[src/rtl/mux_arb_pkg.sv]
// Shared types and sizing for the round-robin arbiter that fronts the 4:1 mux.
// Keeps the requester count, select width and tenure counter width in one place.
package mux_arb_pkg;

    typedef enum logic {
        IDLE,
        GRANT
    } state_t;

    localparam int NUM_REQ = 4;
    localparam int SEL_W   = 2;
    localparam int HOLD_W  = 4;

    function automatic logic [NUM_REQ-1:0] onehot(input logic [SEL_W-1:0] idx);
        return NUM_REQ'(1) << idx;
    endfunction

endpackage

[src/rtl/rr_pick.sv]
// Rotating priority pick: the first requester at or after ptr (mod NUM_REQ) wins.
module rr_pick
    import mux_arb_pkg::*;
(
    input  logic [NUM_REQ-1:0] req,
    input  logic [SEL_W-1:0]   ptr,
    output logic [SEL_W-1:0]   idx,
    output logic               any
);

    logic [SEL_W-1:0] cand;

    // Walking from the farthest offset back towards ptr lets the nearest hit overwrite the rest.
    always_comb begin
        idx  = ptr;
        any  = 1'b0;
        cand = ptr;
        for (int k = NUM_REQ - 1; k >= 0; k--) begin
            cand = ptr + SEL_W'(k);
            if (req[cand]) begin
                idx = cand;
                any = 1'b1;
            end
        end
    end

endmodule

[src/rtl/mux_rr_arbiter.sv]
// Round-robin owner of the shared 4:1 mux select: bounded tenure, back-to-back
// handover, and a registered copy of the selected input.
module mux_rr_arbiter
    import mux_arb_pkg::*;
#(
    parameter int MAX_HOLD = 8
) (
    input  logic               clock,
    input  logic               reset_n,
    input  logic [NUM_REQ-1:0] req,
    input  logic               i0,
    input  logic               i1,
    input  logic               i2,
    input  logic               i3,
    output logic [NUM_REQ-1:0] gnt,
    output logic               s1,
    output logic               s0,
    output logic               out,
    output logic               busy
);

    localparam logic [HOLD_W-1:0] HOLD_LAST = HOLD_W'(MAX_HOLD - 1);

    state_t             state;
    logic [SEL_W-1:0]   ptr;
    logic [SEL_W-1:0]   owner;
    logic [HOLD_W-1:0]  hold_cnt;

    logic [NUM_REQ-1:0] din;
    logic [SEL_W-1:0]   pick_ptr;
    logic [SEL_W-1:0]   pick_idx;
    logic               pick_any;
    logic               release_now;

    assign din         = {i3, i2, i1, i0};
    assign release_now = !req[owner] || (hold_cnt == HOLD_LAST);

    // On release the pointer moves past the owner this same cycle, so the re-pick already sees it.
    assign pick_ptr = (state == GRANT) ? owner + SEL_W'(1) : ptr;

    rr_pick u_pick (
        .req (req),
        .ptr (pick_ptr),
        .idx (pick_idx),
        .any (pick_any)
    );

    // Select lines only change on a new grant, so they keep the last owner while idle.
    always_ff @(posedge clock or negedge reset_n) begin
        if (!reset_n) begin
            state    <= IDLE;
            ptr      <= '0;
            owner    <= '0;
            hold_cnt <= '0;
            gnt      <= '0;
            s1       <= 1'b0;
            s0       <= 1'b0;
            busy     <= 1'b0;
            out      <= 1'b0;
        end else begin
            out <= (gnt != '0) ? din[{s1, s0}] : 1'b0;
            case (state)
                IDLE: begin
                    if (pick_any) begin
                        state      <= GRANT;
                        owner      <= pick_idx;
                        gnt        <= onehot(pick_idx);
                        {s1, s0}   <= pick_idx;
                        hold_cnt   <= '0;
                        busy       <= 1'b1;
                    end
                end
                GRANT: begin
                    if (!release_now) begin
                        hold_cnt <= hold_cnt + HOLD_W'(1);
                    end else begin
                        ptr <= owner + SEL_W'(1);
                        if (pick_any) begin
                            owner    <= pick_idx;
                            gnt      <= onehot(pick_idx);
                            {s1, s0} <= pick_idx;
                            hold_cnt <= '0;
                        end else begin
                            state    <= IDLE;
                            gnt      <= '0;
                            busy     <= 1'b0;
                            hold_cnt <= '0;
                        end
                    end
                end
                default: state <= IDLE;
            endcase
        end
    end

endmodule

[config.mk]
export PLATFORM = ihp-sg13g2
export DESIGN_NAME = mux_rr_arbiter
export DESIGN_NICKNAME = d
export VERILOG_FILES = /design/src/rtl/mux_arb_pkg.sv /design/src/rtl/rr_pick.sv /design/src/rtl/mux_rr_arbiter.sv
export SDC_FILE = /design/constraint.sdc
export NUM_CORES = 1
export LEC_CHECK = 0
export ABC_CLOCK_PERIOD_IN_PS = 4100
export BUFFER_PORTS_ARGS = -buffer_cell sg13g2_buf_4
export CAP_MARGIN = 10
export CORE_AREA = 18 18 81 84
export CTS_CLUSTER_SIZE = 7
export DETAILED_ROUTE_END_ITERATION = 16
export DIE_AREA = 0 0 99 102
export RECOVER_POWER = 25
export SYNTH_ARGS = -nofsm -noshare
export SYNTH_HDL_FRONTEND = slang
export SYNTH_HIERARCHICAL = 1
export SYNTH_SLANG_ARGS = --single-unit
[constraint.sdc]
create_clock -name clock -period 4.1 [get_ports clock]
set_clock_uncertainty 0.15 [all_clocks]
set_input_delay 0.205 -clock clock [delete_from_list [all_inputs] [get_ports clock]]
set_output_delay 0.205 -clock clock [all_outputs]
set_load 0.1 [all_outputs]
==> out/metrics.csv, run 1 <==
stage,metric,value,unit
status,status,finished clean,
synth,yosysMostFrequentCell,dfrbpq_1,
floorplanning,initial_utilization,0.380,
drt,viasPerCell,6.33,
synth,ys_types,24,
synth,netlist_top_cells_count,"15 x dfrbpq_1, 9 x a21oi_1, 9 x o21ai_1",
floorplanning,die_h,102,um
drt,vias,690,
global_route,grt_pass1_vias,726,
placed_design,gp_congestion,0.522,
setup_path,critical_path_class,flop to flop,
synth,synthMuxAreaShare,0.123,
drt,first_pass_iters,4,
setup_path,r2r_cells,8,
worst_hold_path,hold_path_class,flop to flop,
synth,synthCells,86,
drt,wl_metal2,1350,um
global_route,top_usage_layer,Metal2,
clocking,clockBufferDepth,2,
layout,fill_cells,232,
global_route,antenna_found_initial,0,
global_route,grt_usage,0.0419,
setup_path,setup.worst_path.start_class,flop,
global_route,metal4_usage,0,
synth,synth_xor_xnor_area_share,0.0190,
global_route,grt_overflow,0,
layout,final_nets,120,
synth,ys_seq_area_frac,0.482,
clocking,cts_tree,built,
clocking,path_clk_slew,0.06,ns
floorplanning,chipWidth,99,um
timing,final-setup-viol-count,0,
timing,setup-tns-final,0,ns
synth,synthSimpleGateAreaFrac,0.185,
synth,avgSynthCellArea,17.7,um^2
floorplanning,rows,17,
setup_path,slowest_delay,0.29,ns
synth,ys.flop_type,dfrbpq_1,
timing,drv_fanout,0,
power_and_ir_drop,p_total,697,uW
global_route,metal3_usage,0.0665,
synth,synth_compound_area_frac,0.158,
synth,yosysWarnings,4,
floorplanning,io_pins,18,
placed_design,dpl.hpwl,1960,um
layout,stdcell_area,1800,um^2
setup_path,rr_startpoint,owner[0],
layout,n_antenna_cell,0,
floorplanning,die_area,10100,um^2
global_route,metal2_usage,0.105,
global_route,grt_max_degree,9,
floorplanning,tap-cell-count,0,
timing,rsz0062_at_grt,no,
drt,metal3_length,1270,um
synth,synth_comb_area_leader,simple AND/OR/NAND/NOR gates,
synth,synth_fp_nets,96,
setup_path,endpoint_kind,flop,
timing,slew_headroom,0.871,
setup_path,critPathMostFrequentCell,o21ai_1,
synth,ys_seq_elements,15,
clocking,clk_latency,0.19,ns
placed_design,placed_cell_area,1750,um^2
drt,ant_nets,0,
setup_path,crit_arrival,1.52,ns
placed_design,dpl_worst_slack,2.54,ns
setup_path,worst-r2r-setup-slack,2.50,ns
drt,totalWireLength,2660,um
timing,finalWorstSetupSlack,2.50,ns
synth,synth_top_area_cell,dfrbpq_1,
setup_path,critical_path_required,4.02,ns
clocking,postCtsSetupBuffers,0,
setup_path,critPathMaxFanout,6,
timing,fmaxAchievable,0.626,GHz
setup_path,cp_cell_sequence,xor2_1 -> mux2_1 -> or3_2 -> o21ai_1 -> o21ai_1 -> nand3_1 -> a21oi_1 -> a21o_1,
setup_path,cpMaxStageDelayCell,dfrbpq_1,
timing,hold_slack,0.145,ns
timing,hold_viol,0,
worst_hold_path,min_path_cells,1,
clocking,cts.sinks,15,
timing,drv_slew,0,
clocking,cts_inserted_buffers,5,
synth,synthTopCellsByArea,"dfrbpq_1 48%, mux2_1 6.0%, a21oi_1 5.4%",
power_and_ir_drop,cellLeakagePower,0.150,uW
worst_hold_path,hold_start,hold_cnt[3],
floorplanning,core,4010,um^2
clocking,clk_root_buffer_cell,buf_2,
layout,area_delta_synth_final,18.0,%
timing,fin_crit_sh,0.390,
global_route,grt_pass1_wl,4460,um
timing,worstMarginPinSlew,0.324,ns
power_and_ir_drop,peakVddDrop,1.16,mV
layout,drive_gt1_frac,0.229,
power_and_ir_drop,power.density,388,nW/um^2
clocking,cts_max_level,2,
synth,syn_area,1520,um^2
drt,route.metal4.wl,31,um
synth,synth_top_area_frac,0.482,
job,cap_violations,0,
drt,drtIter0Drc,81,
drt,drc,0,
clocking,cts-resized-gates,0,
worst_hold_path,holdPathEnd,hold_cnt[3],
timing,period_minus_slack,1.60,ns
drt,wl_per_cell,24.4,um
setup_path,r2r-end,gnt[3],
clocking,postCtsHoldBufs,0,
placed_design,port_buffers,17,
## routing by layer
metal   vias up  part of all wire
Metal3        8              0.48
Metal5        -                 0
Metal2      319              0.51
Metal4        0             0.012
Metal1      363                 -
## critical path, delay by kind of cell (launching register included)
family          cells  cell delay (ns)
xor+xnor            1             0.19
compound gates      4             0.41
flops               1             0.29
simple gates        2             0.25
mux                 1             0.18
## worst max path at each step
stage	from	end	slack, ns	depth (start not counted)
detailed placement	owner[0]	gnt[3]	2.54	8
CTS	owner[0]	gnt[1]	2.51	8
global placement	owner[0]	gnt[1]	2.62	8
global route	owner[0]	gnt[2]	2.34	8
floorplan	owner[0]	gnt[1]	2.34	8
finish	owner[0]	gnt[3]	2.50	8
## metrics by stage
step	utilization	cells
after detailed placement	0.438	103
after global routing	0.448	109
final	0.448	109
after global placement	0.438	103
after CTS	0.450	109
after floorplan	-	86
## report_power, final
part,switching (uW),total [uW],internal [uW]
Combinational,194,332,137
Sequential,31.4,305,274
Clock,35.2,60.2,24.9
Total,261,697,436
## logic make-up (layout without fill, tap and decap cells)
logic type                Yosys count  count (layout)
and+or+nand+nor                    31              31
AOI/OAI and AO/OA                  24              24
DFF                                15              15
muxes                               8               8
buffers and inverters               6              29
xor gates and xnor gates            2               2
## flip-flops by register name, indices dropped and copies added, names as in the netlist
register  cells
busy          1
state         1
out           1
owner         2
ptr           2
hold_cnt      4
gnt           4
## cell usage in the layout, fill, tap and decap left out, types with 2 or more instances in the layout
cell type	Yosys	routed
nand3b_1	2	2
mux4_1	2	2
o21ai_1	9	9
a21o_1	5	5
buf_4	0	16
nand2_1	7	7
inv_1	5	6
nor2_1	3	3
nand2b_1	6	6
xor2_1	2	2
buf_2	0	5
a21oi_1	9	9
nor2b_1	4	4
dfrbpq_1	15	15
buf_1	0	2
nand3_1	2	2
mux2_1	5	5
## final cells by class
class,instances,area [um^2],area share
Clock buffer,5,45.4,0.0252
Clock inverter,1,5.44,0.00303
Inverter,5,27.2,0.0151
Multi-Input combinational cell,65,738,0.411
Sequential cell,15,735,0.409
Timing Repair Buffer,18,247,0.137
(Power assumes the default switching activity.)
==> run 2, diff against run 1 <==
ABC_CLOCK_PERIOD_IN_PS = 1400   (was 4100)
clock period = 1.4 ns   (was 4.1 ns; I/O delays follow)
==> run 2 against run 1 <==
Compared with the run above:
- setup slack lost 2.5 ns
- clock-buffer cell count grew 1
- final cell count grew 13%
- clock power grew to 3.0 times the previous value
- wire length grew 1.2%
- fmax grew 16%
- register-to-register slack lost 2.5 ns
- sequential share of layout area shrank 2.9 points
- hold slack lost 0.077 ns
- core utilization grew 3.7 points
- sequential cell count is the same
- first-iteration DRC count shrank 60%
- critical endpoint is now gnt[1]
==> out/metrics.csv, run 2 (same netlist as run 1, synthesis figures left out) <==
stage,metric,value,unit,change
clocking,cts_tree,built,,
layout,stdcell_area,1950,um^2,+8.2%
timing,hold_viol,0,,unchanged
power_and_ir_drop,cellLeakagePower,0.141,uW,-6.2%
drt,drc,0,,unchanged
setup_path,setup.worst_path.start_class,flop,,
drt,ant_nets,0,,unchanged
placed_design,gp_congestion,0.529,,+1.2%
layout,drive_gt1_frac,0.276,,+0.0471
floorplanning,die_h,102,um,unchanged
global_route,grt_overflow,0,,unchanged
floorplanning,chipWidth,99,um,unchanged
layout,area_delta_synth_final,27.6,%,
clocking,clockBufferDepth,2,,unchanged
setup_path,endpoint_kind,flop,,
global_route,grt_usage,0.0418,,-0.000104
setup_path,critical_path_required,1.31,ns,-2.71 ns
drt,wl_metal2,1390,um,+2.5%
layout,stdcell_count,123,,+13%
power_and_ir_drop,power.density,1120,nW/um^2,+190%
timing,slew_headroom,0.907,,+0.0364
timing,fmaxAchievable,0.725,GHz,+16%
placed_design,port_buffers,17,,unchanged
floorplanning,tap-cell-count,0,,unchanged
floorplanning,rows,17,,unchanged
placed_design,place_inst,108,,+4.9%
drt,drtIter0Drc,32,,-60%
layout,reg_top3,"gnt: 4 flops, hold_cnt: 4 flops",,
layout,n_antenna_cell,0,,unchanged
global_route,antenna_found_initial,0,,unchanged
timing,period_minus_slack,1.38,ns,-0.219 ns
drt,first_pass_iters,4,,unchanged
placed_design,placed_cell_area,1800,um^2,+2.4%
global_route,grt_pass1_vias,752,,+3.6%
layout,layout_common_cells,"16 x buf_4, 13 x dfrbpq_1, 12 x buf_1",,
drt,vias,722,,+4.6%
layout,fill_cells,235,,+1.3%
job,cap_violations,0,,unchanged
global_route,grt_max_degree,9,,unchanged
clocking,path_clk_slew,0.05,ns,about the same
layout,final_nets,133,,+11%
drt,wl_per_cell,21.9,um,-10%
clocking,cts_inserted_buffers,5,,unchanged
drt,metal3_length,1270,um,-0.55%
drt,viasPerCell,5.87,,-7.3%
drt,route.metal4.wl,38,um,+23%
floorplanning,initial_utilization,0.380,,unchanged
timing,fin_crit_sh,0.986,,+0.596
worst_hold_path,hold_path_class,input pin to flop,,
setup_path,critPathMaxFanout,5,,-1
power_and_ir_drop,peakVddDrop,4.50,mV,+290%
clocking,cts_max_level,2,,unchanged
timing,drv_slew,0,,unchanged
setup_path,crit_arrival,1.29,ns,-0.23 ns
floorplanning,io_pins,18,,unchanged
status,status,finished clean,,
clocking,clk_latency,0.19,ns,about the same
floorplanning,core,4010,um^2,unchanged
global_route,grt_pass1_wl,4510,um,+0.96%
timing,drv_fanout,0,,unchanged
clocking,clk_root_buffer_cell,buf_2,,
drt,totalWireLength,2690,um,+1.2%
timing,rsz0062_at_grt,yes,,
placed_design,dpl.hpwl,2050,um,+4.5%
layout,final_common_cell,buf_4,,
timing,worstMarginPinSlew,0.233,ns,-0.0913 ns
clocking,cts.sinks,15,,unchanged
timing,final-setup-viol-count,0,,unchanged
floorplanning,die_area,10100,um^2,unchanged
setup_path,critical_path_class,flop to flop,,
==> run 2: layout make-up <==
cell class / instances / area [um^2] / area share
inverters: 5 / 29.0 / 0.0149
clock inverters: 1 / 5.44 / 0.00280
repair buffers: 31 / 370 / 0.190
clock buffers: 6 / 52.6 / 0.0271
flip-flops and latches: 15 / 738 / 0.380
multi-input cells: 65 / 749 / 0.385
==> run 2: power by group <==
part	internal, uW	switching [uW]	total, uW
sequential	808	68.2	876
clock	80.7	102	182
combinational	499	620	1120
==> run 2: critical path: stages (launching register included) <==
cell and delay [ns]:
dfrbpq_2 0.20, xor2_1 0.11, mux2_2 0.16, or3_2 0.17
o21ai_1 0.05, o21ai_1 0.14, nand3b_1 0.15, a21oi_2 0.07
a21o_1 0.07
==> run 2: routing by layer <==
metal	share of wire	track usage	vias up
Metal1	-	-	390
Metal4	0.014	0	0
Metal3	0.47	0.0699	17
Metal5	0	0	-
Metal2	0.52	0.100	315
==> run 2: worst paths after layout <==
| check | startpoint | depth (start not counted) | slack [ns] | end |
|---|---|---|---|---|
| min in group asynchronous | reset_n | 2 | 0.44 | owner[1] |
| worst min register to register | hold_cnt[3] | 1 | 0.15 | hold_cnt[3] |
| worst max-delay path | owner[0] | 8 | 0.02 | gnt[1] |
| worst min-delay path | i0 | 3 | 0.07 | out |
| max in group asynchronous | reset_n | 3 | 0.36 | gnt[3] |
| worst max register to register | owner[0] | 8 | 0.02 | gnt[1] |
==> run 2: metrics by stage <==
step | setup WS [ns] | TNS, ns | hold WS, ns | util | power, uW
6_report | 0.0199 | 0 | 0.0678 | 0.485 | 2180
5_1_grt | -0.112 | -0.404 | 0.0598 | 0.485 | 2320
4_1_cts | 0.00282 | 0 | 0.0635 | 0.469 | 2110
3_5_place_dp | -0.000974 | -0.000974 | 0.140 | 0.448 | 1910
3_3_place_gp | 0.0349 | 0 | 0.131 | 0.448 | 1900
2_1_floorplan | -0.125 | -0.414 | 0.0170 | - | 1690
==> run 2: timing repair <==
| item | 4_1_cts | 5_1_grt |
|---|---|---|
| setup endpoints to repair | 4 | 6 |
| pin swaps | 1 | 3 |
| gates resized for setup | 1 | 6 |
| setup buffers | 1 | 7 |
| endpoints found under the hold margin | 7 | 0 |
| hold buffers | 1 | 0 |
